===== src/rtl/seg7_pkg.sv =====
// Shared seven-segment definitions: active-low digit patterns and frame payload.
package seg7_pkg;

    localparam int unsigned DIGIT_W    = 4;
    localparam int unsigned SEG_W      = 7;
    localparam int unsigned NUM_DIGITS = 4;

    typedef logic [DIGIT_W-1:0] bcd_t;
    typedef logic [SEG_W-1:0]   seg_t;

    // Patterns are {g,f,e,d,c,b,a}, active-low
    localparam seg_t SEG_0    = 7'b1000000;
    localparam seg_t SEG_1    = 7'b1111001;
    localparam seg_t SEG_2    = 7'b0100100;
    localparam seg_t SEG_3    = 7'b0110000;
    localparam seg_t SEG_4    = 7'b0011001;
    localparam seg_t SEG_5    = 7'b0010010;
    localparam seg_t SEG_6    = 7'b0000010;
    localparam seg_t SEG_7    = 7'b1111000;
    localparam seg_t SEG_8    = 7'b0000000;
    localparam seg_t SEG_9    = 7'b0010000;
    localparam seg_t SEG_DASH = 7'b0111111;
    localparam seg_t SEG_OFF  = 7'b1111111;

    typedef struct packed {
        bcd_t [NUM_DIGITS-1:0] digit;
        logic [NUM_DIGITS-1:0] dp;
        logic [NUM_DIGITS-1:0] blank;
    } frame_t;

endpackage


===== src/rtl/seg7_scan_if.sv =====
// Digit source to display driver bundle: BCD digits in, multiplexed pins out.
interface seg7_scan_if;
    import seg7_pkg::*;

    bcd_t       digit0;
    bcd_t       digit1;
    bcd_t       digit2;
    bcd_t       digit3;
    logic [3:0] dp_in;
    logic [3:0] blank_in;
    logic [3:0] an;
    seg_t       seg;
    logic       dp_n;

    modport master (
        output digit0, digit1, digit2, digit3, dp_in, blank_in,
        input  an, seg, dp_n
    );

    modport slave (
        input  digit0, digit1, digit2, digit3, dp_in, blank_in,
        output an, seg, dp_n
    );

endinterface


===== src/rtl/seg7_decode.sv =====
// Combinational BCD to active-low seven-segment decoder; 10..15 show a dash.
module seg7_decode
    import seg7_pkg::*;
(
    input  bcd_t bcd,
    output seg_t seg_c
);

    always_comb begin
        seg_c = SEG_DASH;
        case (bcd)
            4'd0:    seg_c = SEG_0;
            4'd1:    seg_c = SEG_1;
            4'd2:    seg_c = SEG_2;
            4'd3:    seg_c = SEG_3;
            4'd4:    seg_c = SEG_4;
            4'd5:    seg_c = SEG_5;
            4'd6:    seg_c = SEG_6;
            4'd7:    seg_c = SEG_7;
            4'd8:    seg_c = SEG_8;
            4'd9:    seg_c = SEG_9;
            default: seg_c = SEG_DASH;
        endcase
    end

endmodule


===== src/rtl/seg7_scan.sv =====
// Four-digit multiplexed seven-segment driver with per-frame input latch,
// inter-digit blanking gap and optional leading-zero suppression.
module seg7_scan
    import seg7_pkg::*;
#(
    parameter int unsigned REFRESH_DIV  = 100000,
    parameter int unsigned BLANK_CYCLES = 1000,
    parameter bit          LZ_SUPPRESS  = 1'b0
) (
    input  logic        clk,
    input  logic        rst,
    seg7_scan_if.slave  bus
);

    localparam int unsigned CNT_W = $clog2(REFRESH_DIV);

    logic [CNT_W-1:0] cnt;
    logic [1:0]       idx;
    frame_t           shadow;

    logic [3:0]       an_q;
    seg_t             seg_q;
    logic             dp_n_q;

    logic             slot_end_c;
    logic             in_gap_c;
    logic [3:0]       lead_zero_c;
    logic             blank_c;
    seg_t             dec_seg_c;

    assign slot_end_c = (cnt == CNT_W'(REFRESH_DIV - 1));
    assign in_gap_c   = (cnt < CNT_W'(BLANK_CYCLES));

    // Slot counter, scan index, and frame latch at the last cycle of slot 3
    always_ff @(posedge clk or posedge rst) begin
        if (rst) begin
            cnt    <= '0;
            idx    <= '0;
            shadow <= '0;
        end else begin
            if (slot_end_c) begin
                cnt <= '0;
                idx <= idx + 2'd1;
                if (idx == 2'd3) begin
                    shadow.digit <= {bus.digit3, bus.digit2, bus.digit1, bus.digit0};
                    shadow.dp    <= bus.dp_in;
                    shadow.blank <= bus.blank_in;
                end
            end else begin
                cnt <= cnt + CNT_W'(1);
            end
        end
    end

    // lead_zero_c[k]: digit k and every more significant digit are zero
    always_comb begin
        lead_zero_c    = '0;
        lead_zero_c[3] = (shadow.digit[3] == 4'd0);
        lead_zero_c[2] = lead_zero_c[3] && (shadow.digit[2] == 4'd0);
        lead_zero_c[1] = lead_zero_c[2] && (shadow.digit[1] == 4'd0);
        lead_zero_c[0] = 1'b0;
    end

    assign blank_c = shadow.blank[idx] | (LZ_SUPPRESS & lead_zero_c[idx]);

    seg7_decode u_decode (
        .bcd   (shadow.digit[idx]),
        .seg_c (dec_seg_c)
    );

    // Output registers; the gap at the start of every slot keeps anodes off across idx changes
    always_ff @(posedge clk or posedge rst) begin
        if (rst) begin
            an_q   <= 4'hF;
            seg_q  <= SEG_OFF;
            dp_n_q <= 1'b1;
        end else if (in_gap_c) begin
            an_q   <= 4'hF;
            seg_q  <= SEG_OFF;
            dp_n_q <= 1'b1;
        end else begin
            an_q   <= ~(4'b0001 << idx);
            seg_q  <= blank_c ? SEG_OFF : dec_seg_c;
            dp_n_q <= blank_c | ~shadow.dp[idx];
        end
    end

    assign bus.an   = an_q;
    assign bus.seg  = seg_q;
    assign bus.dp_n = dp_n_q;

endmodule


===== src/flat_wrapper.sv =====
// flat-port wrapper written by rule: the top's interface ports become plain ports
module seg7_scan_flat import seg7_pkg::*;
#(
    parameter int unsigned REFRESH_DIV  = 100000,
    parameter int unsigned BLANK_CYCLES = 1000,
    parameter bit          LZ_SUPPRESS  = 1'b0
)
  (clk, rst, bus_digit0, bus_digit1, bus_digit2, bus_digit3, bus_dp_in, bus_blank_in, bus_an, bus_seg, bus_dp_n);
  seg7_scan_if bus_i ();
  input  logic clk;
  input  logic rst;
  input wire logic [$bits(bus_i.digit0)-1:0] bus_digit0;
  input wire logic [$bits(bus_i.digit1)-1:0] bus_digit1;
  input wire logic [$bits(bus_i.digit2)-1:0] bus_digit2;
  input wire logic [$bits(bus_i.digit3)-1:0] bus_digit3;
  input wire logic [$bits(bus_i.dp_in)-1:0] bus_dp_in;
  input wire logic [$bits(bus_i.blank_in)-1:0] bus_blank_in;
  output wire logic [$bits(bus_i.an)-1:0] bus_an;
  output wire logic [$bits(bus_i.seg)-1:0] bus_seg;
  output wire logic [$bits(bus_i.dp_n)-1:0] bus_dp_n;
  assign bus_i.digit0 = bus_digit0;
  assign bus_i.digit1 = bus_digit1;
  assign bus_i.digit2 = bus_digit2;
  assign bus_i.digit3 = bus_digit3;
  assign bus_i.dp_in = bus_dp_in;
  assign bus_i.blank_in = bus_blank_in;
  assign bus_an = bus_i.an;
  assign bus_seg = bus_i.seg;
  assign bus_dp_n = bus_i.dp_n;
  seg7_scan #(.REFRESH_DIV(REFRESH_DIV), .BLANK_CYCLES(BLANK_CYCLES), .LZ_SUPPRESS(LZ_SUPPRESS)) u_core (.clk(clk), .rst(rst), .bus(bus_i));
endmodule

===== config.mk =====
export PLATFORM = ihp-sg13g2
export DESIGN_NAME = seg7_scan_flat
export DESIGN_NICKNAME = d
export VERILOG_FILES = /design/src/rtl/seg7_pkg.sv /design/src/rtl/seg7_scan_if.sv /design/src/rtl/seg7_decode.sv /design/src/rtl/seg7_scan.sv /design/src/flat_wrapper.sv
export SDC_FILE = /design/constraint.sdc
export NUM_CORES = 1
export LEC_CHECK = 0
export BUFFER_PORTS_ARGS = -buffer_cell sg13g2_buf_2
export CELL_PAD_IN_SITES_DETAIL_PLACEMENT = 2
export CELL_PAD_IN_SITES_GLOBAL_PLACEMENT = 2
export CORE_MARGIN = 35
export CORE_UTILIZATION = 44
export CTS_CLUSTER_SIZE = 8
export DETAILED_ROUTE_END_ITERATION = 7
export GPL_TIMING_DRIVEN = 0
export PLACE_DENSITY_LB_ADDON = 0.1
export SETUP_SLACK_MARGIN = 0.05
export SYNTH_ARGS = -nofsm -noshare
export SYNTH_HDL_FRONTEND = slang
export SYNTH_SLANG_ARGS = --single-unit

===== constraint.sdc =====
create_clock -name clk -period 2.55 [get_ports clk]
set_input_delay 0.1275 -clock clk [delete_from_list [all_inputs] [get_ports clk]]
set_output_delay 0.1275 -clock clk [all_outputs]
set_load 0.02 [all_outputs]

Yosys cells after proc, flatten, opt, wreduce, memory -nomap -nowiden
Memory sizes are Yosys's and may differ from the RTL's. Cells that the tools add are included.

Register bits after elaboration: 55. Bits in read-only memories: 112. Output and inout bits: 12. Word-level logic and storage cells: 34. Memories kept: 1.

Memory list: (name not given) (words 16, bits a word 7, read ports 1, clocked after memory_dff 0, wr ports 0, RTL line seg7_decode.sv:11) `case (bcd)`.

$add $sub $neg: 2. $lt $le $gt $ge: 2. Eq/ne operators: 2. Shift-type cells: 1. Multiplexer cells: 11. Bitwise logic cells: 3. Reduce and logical (&&, ||, !) cells: 1.

Operators by type and width (number): 17-bit by 1-bit adder with 17-bit output (second input constant) (1); 17-bit equality test (second input constant) (1); 17-bit by 10-bit < comparator with 1-bit output (second input constant) (1); 17-bit 2-to-1 mux (1); 7-bit 2-to-1 mux (2); 4-bit binary-select mux with 2-bit select (1); 4-bit 2-to-1 mux (2); 1-bit binary-select mux with 2-bit select (2); 4-bit inverter (1); 1-bit by 2-bit << shifter with 4-bit output (first input constant) (1); 2-bit by 3-bit < comparator with 1-bit output (second input constant) (1); 1-bit 2-to-1 mux (3); 2-bit by 1-bit adder with 2-bit output (second input constant) (1); 2-bit equality test (second input constant) (1); 2-bit AND reduction (1); 1-bit inverter (1); 1-bit bitwise OR (1).

Depth between registers and ports, before layout
Word-level depth: 5. Gate-level depth with buffers: 7.

Cells and area by module
From an unflattened synthesis, not the netlist that was laid out.

Cells, all modules: 204. Area total of the unflattened synthesis: 4481.5 µm².

Modules (own cells, without submodules): seg7_scan (times used 1, cells an instance 182, area an instance 4289.2 µm², seq. area each 2694.4 µm²); seg7_decode (times used 1, cells an instance 22, area an instance 192.3 µm², seq. area each 0.0 µm²).

Worst setup path after synthesis
Ideal clock, no wire load.

Path type: reg-to-reg. Start: register u_core.cnt[1]. End: register u_core.shadow[20] in the netlist's numbering. Setup time: 0.122 ns. Arrival: 1.034 ns. Required time: 2.428 ns. Setup slack: 1.395 ns. Stages on the path, launching flop included: 8. Path buffers: 3. Cell sequence: dfrbpq_1 > and4_1 > buf_8 > and2_2 > and4_1 > buf_8 > buf_16 > mux2_1.

Cells in the longest elaborated chain, start to end: 2.

RTL lines: start: declaration (RTL line seg7_scan.sv:17) `logic [CNT_W-1:0] cnt;`; start signal: assignment (RTL line seg7_scan.sv:50) `cnt <= cnt + CNT_W'(1);`; 17-bit equality test (RTL line seg7_scan.sv:31) `assign slot_end_c = (cnt == CNT_W'(REFRESH_DIV - 1));`; 2-bit AND reduction (no line); end: declaration (RTL line seg7_scan.sv:19) `frame_t shadow;`.

No other way between the ends. A chain may end at the register's enable or synchronous reset.

Worst setup path in the final report
Start: register u_core.idx[0]. End: register u_core.shadow[8] in the netlist's numbering.

Cells in the longest elaborated chain, start to end: 2.

RTL lines: start: declaration (RTL line seg7_scan.sv:18) `logic [1:0] idx;`; start signal: assignment (RTL line seg7_scan.sv:43) `idx <= idx + 2'd1;`; 2-bit equality test (RTL line seg7_scan.sv:44) `if (idx == 2'd3) begin`; 2-bit AND reduction (no line).

No other way between the ends.

==> results by group <==
Outcome
  – Result of the run: finished clean

Setup path
  – CP Buf/Inv Count: 6
  – Data arrival time of the worst path: 1.80 ns
  – Launching element of the worst setup path: u_core.idx[0]
  – Critical path required time: 2.67 ns
  – Critical path's largest stage delay: 0.24 ns
  – Worst-path maximum fanout: 8
  – Crit-path cells: buf_2, buf_1, inv_1, nor2_1, and4_1, buf_8, buf_16, buf_1, mux2_1
  – Startpoint of the most critical register-to-register path: u_core.idx[0]
  – Startpoint kind of the worst setup timing path: register
  – Crit path kind: reg2reg
  – Max stage delay cell, worst path: sg13g2_buf_1
  – Kind of cell with the highest combined delay on the critical path: buffers and inverters
  – Most used cell along the critical path: sg13g2_buf_1
  – Critical Path Sink Type: register

Logic synthesis
  – Warnings, synthesis: 1
  – Area leader, netlist: sg13g2_dfrbpq_1
  – Biggest area contributors in the synthesized netlist: sg13g2_dfrbpq_1, sg13g2_mux2_1, sg13g2_mux4_1
  – Avg Inst Size Synth: 22.2 sq um
  – Most numerous cell in the Yosys netlist: sg13g2_dfrbpq_1
  – Synthesized netlist net count: 239
  – Distinct cell type count after synthesis: 32
  – Number of standard cells after synthesis: 213
  – Most frequent cells after synthesis: sg13g2_dfrbpq_1, sg13g2_inv_1, sg13g2_mux2_1, sg13g2_nand2_1, sg13g2_xnor2_1
  – Fraction of the yosys area taken by sequential cells: 57.1%
  – Total standard cell area after synthesis: 4720 sq um
  – Top FF cell, synth: sg13g2_dfrbpq_1
  – Synthesized flop and latch total: 55
  – Share of the synthesized area in the top cell type: 57.1%

STA
  – RSZ-0062 raised after global routing: no
  – Clock Skews: 0.00409 ns
  – Maximum clock rate: 0.595 GHz
  – Worst hold slack: 0.0779 ns
  – Final critical delay including setup and external delays: 1.68 ns
  – Share of the cycle needed by the critical path after routing: 65.9%
  – Final hold vios: 0
  – Slew Limit Headroom: 87.8%
  – Setup-violating endpoint count in the final report: 0
  – Total Negative Setup Slacks: 0 ns
  – Max-fanout violation count: 0
  – Final number of max-transition violations: 0
  – Worst-Margin Slew: 0.305 ns

Finish
  – Filler instances: 584
  – Fraction of final layout cells with drive strength greater than 1: 22.4%
  – Count of nets after finishing: 304
  – N_diodes: 0
  – Core utilization of the finished layout: 52.4%
  – Area added between synthesis and finish: 12.6%
  – Area of the multi-input gates: 1700 sq um
  – Non-Filler Instances: 277
  – Area used by sequential logic in the layout: 2690 sq um

CTS
  – Later-pin clock latency in the skew report: 0.24 ns
  – Max Buffers Root-to-Sink: 2
  – Clock transition at path regs: 0.05 ns
  – Post-CTS Repair Setup Buffers: 0
  – TritonCTS clock tree: built
  – Maximum level of the CTS H-tree: 3
  – Sinks on Clock Net: 55
  – Cell at the root of the clock tree: sg13g2_buf_4
  – Number of buffers created by CTS: 9
  – Hold buffer count at cts: 0
  – Post-cts resize count: 0

Run
  – Max Cap Violations: 0

Detailed routing
  – Routed length on Metal4: 49 um
  – Overall routed net length: 8.87 mm
  – Number of design rule violations left after detail routing: 0
  – TritonRoute pass-1 iters: 4
  – Post-route Metal2 wirelength: 4.57 mm
  – Antenna violation net count after detailed routing: 0
  – Vias per cell: 6.18
  – Metal3 routed WL: 4.25 mm
  – Vias: 1711
  – Average detailed-routed wire length per instance: 32.0 um
  – First DRT Iteration DRCs: 60

Global route
  – Maximum number of pins on one net before global-route repair: 9
  – Global-route wire length before repair: 13.6 mm
  – Overflow left after global routing: 0
  – Global router's overall resource usage: 4.06%
  – Initial antenna violation count: 0
  – Number of global-route vias before repair: 1910

Power
  – Power Total: 1.49 mW
  – Pwr per Cell Area: 281 nW/um^2
  – Max IR drop VDD: 2.71 mV
  – Leakage dissipation: 327 nW

Placed design
  – IO buf count: 37
  – Number of placed instances, taps included: 267
  – Routability cong.: 0.512
  – Post-detail-place hpwl: 7.05 mm

Floorplanning
  – Site Rows: 26
  – Floorplan die area: 30100 sq um
  – Area of the placeable core: 10100 sq um
  – Die H: 174 um
  – Die boundary width: 174 um
  – Top-level I/O count: 38
  – Number of tap cells inserted: 0
  – Effective utilization at floorplan: 46.5%

Worst hold path
  – Worst min-delay path class: in2reg
  – Launch instance of the worst min-delay path: bus_digit2[3]
-- worst reg2reg max path: cells and delay by family (launching register included) --
| kind | cells | stage delay, ns |
|---|---|---|
| DFF | 1 | 0.18 |
| buffers and inverters | 6 | 0.87 |
| muxes | 1 | 0.22 |
| and+or+nand+nor | 2 | 0.30 |
-- layer usage --
metal	GRT usage [%]	share of wire [%]	vias to the layer above
Metal2	9.47	52	794
Metal4	0	0.55	0
Metal3	7.02	48	11
Metal1	-	-	906
Metal5	0	0	-
-- sequential cells by signal (all words and copies together), names as in the netlist --
signal	cells
u_core.bus.dp_n	1
u_core.bus.an	4
u_core.idx	2
u_core.bus.seg	7
u_core.shadow	24
u_core.cnt	17
-- placed cells by master (no fill, tap or decap), types with 2 or more instances in the layout --
cell and instances:
sg13g2_or3_1 2, sg13g2_o21ai_1 6, sg13g2_or2_1 3, sg13g2_mux4_1 6, sg13g2_buf_2 40, sg13g2_nand3_1 5
sg13g2_nand2_1 10, sg13g2_and3_1 6, sg13g2_nor4_2 2, sg13g2_nor2_1 7, sg13g2_buf_16 2, sg13g2_nor4_1 2
sg13g2_mux2_1 21, sg13g2_inv_1 24, sg13g2_xor2_1 5, sg13g2_dfrbpq_1 55, sg13g2_nor2b_1 4, sg13g2_buf_8 3
sg13g2_and4_1 4, sg13g2_nor3_1 5, sg13g2_a21oi_1 9, sg13g2_xnor2_1 10, sg13g2_mux2_2 4, sg13g2_buf_1 19
sg13g2_nand4_1 4, sg13g2_and2_1 4, sg13g2_buf_4 9
-- cell families (layout without fill, tap and decap cells) --
logic type,after synthesis,after routing,share of synthesized area (%)
flops,55,55,57.1
xor+xnor,15,15,4.61
compound gates,17,17,3.46
simple gates,62,62,13.3
mux,31,31,14.6
buf+inv,33,97,6.96
-- path summary, 6_finish.rpt --
path                                           to  slack [ns]  cells after the start
worst max-delay path             u_core.shadow[8]        0.87                      9
worst min-delay path            u_core.shadow[19]        0.08                      2
worst max register to register   u_core.shadow[8]        0.87                      9
worst min register to register      u_core.cnt[2]        0.30                      1
max in group asynchronous       u_core.shadow[13]        1.76                      5
min in group asynchronous          u_core.cnt[15]        0.43                      4
-- metrics by stage --
| step | instance area [sq um] | setup WS, ns |
|---|---|---|
| after global placement | 5050 | 0.819 |
| after floorplan | 4720 | 1.25 |
| after CTS | 5310 | 0.807 |
| after detailed placement | 5180 | 0.819 |
| after global routing | 5310 | 0.712 |
| final | 5310 | 0.870 |
-- report_power, final --
group | internal, mW | total, mW | switching (mW)
Sequential | 1.15 | 1.15 | 0
Combinational | 0.0117 | 0.0273 | 0.0156
Clock | 0.131 | 0.311 | 0.180
Total | 1.30 | 1.49 | 0.195
-- layout make-up --
| cell class | count | share of cell area [%] |
|---|---|---|
| clock inverters | 1 | 0.102 |
| plain buffers | 10 | 3.82 |
| clock buffers | 9 | 2.46 |
| multi-input cells | 125 | 31.9 |
| repair buffers | 54 | 8.64 |
| inverters | 23 | 2.36 |
| flip-flops and latches | 55 | 50.7 |
Power figures use the tool's default switching activity.
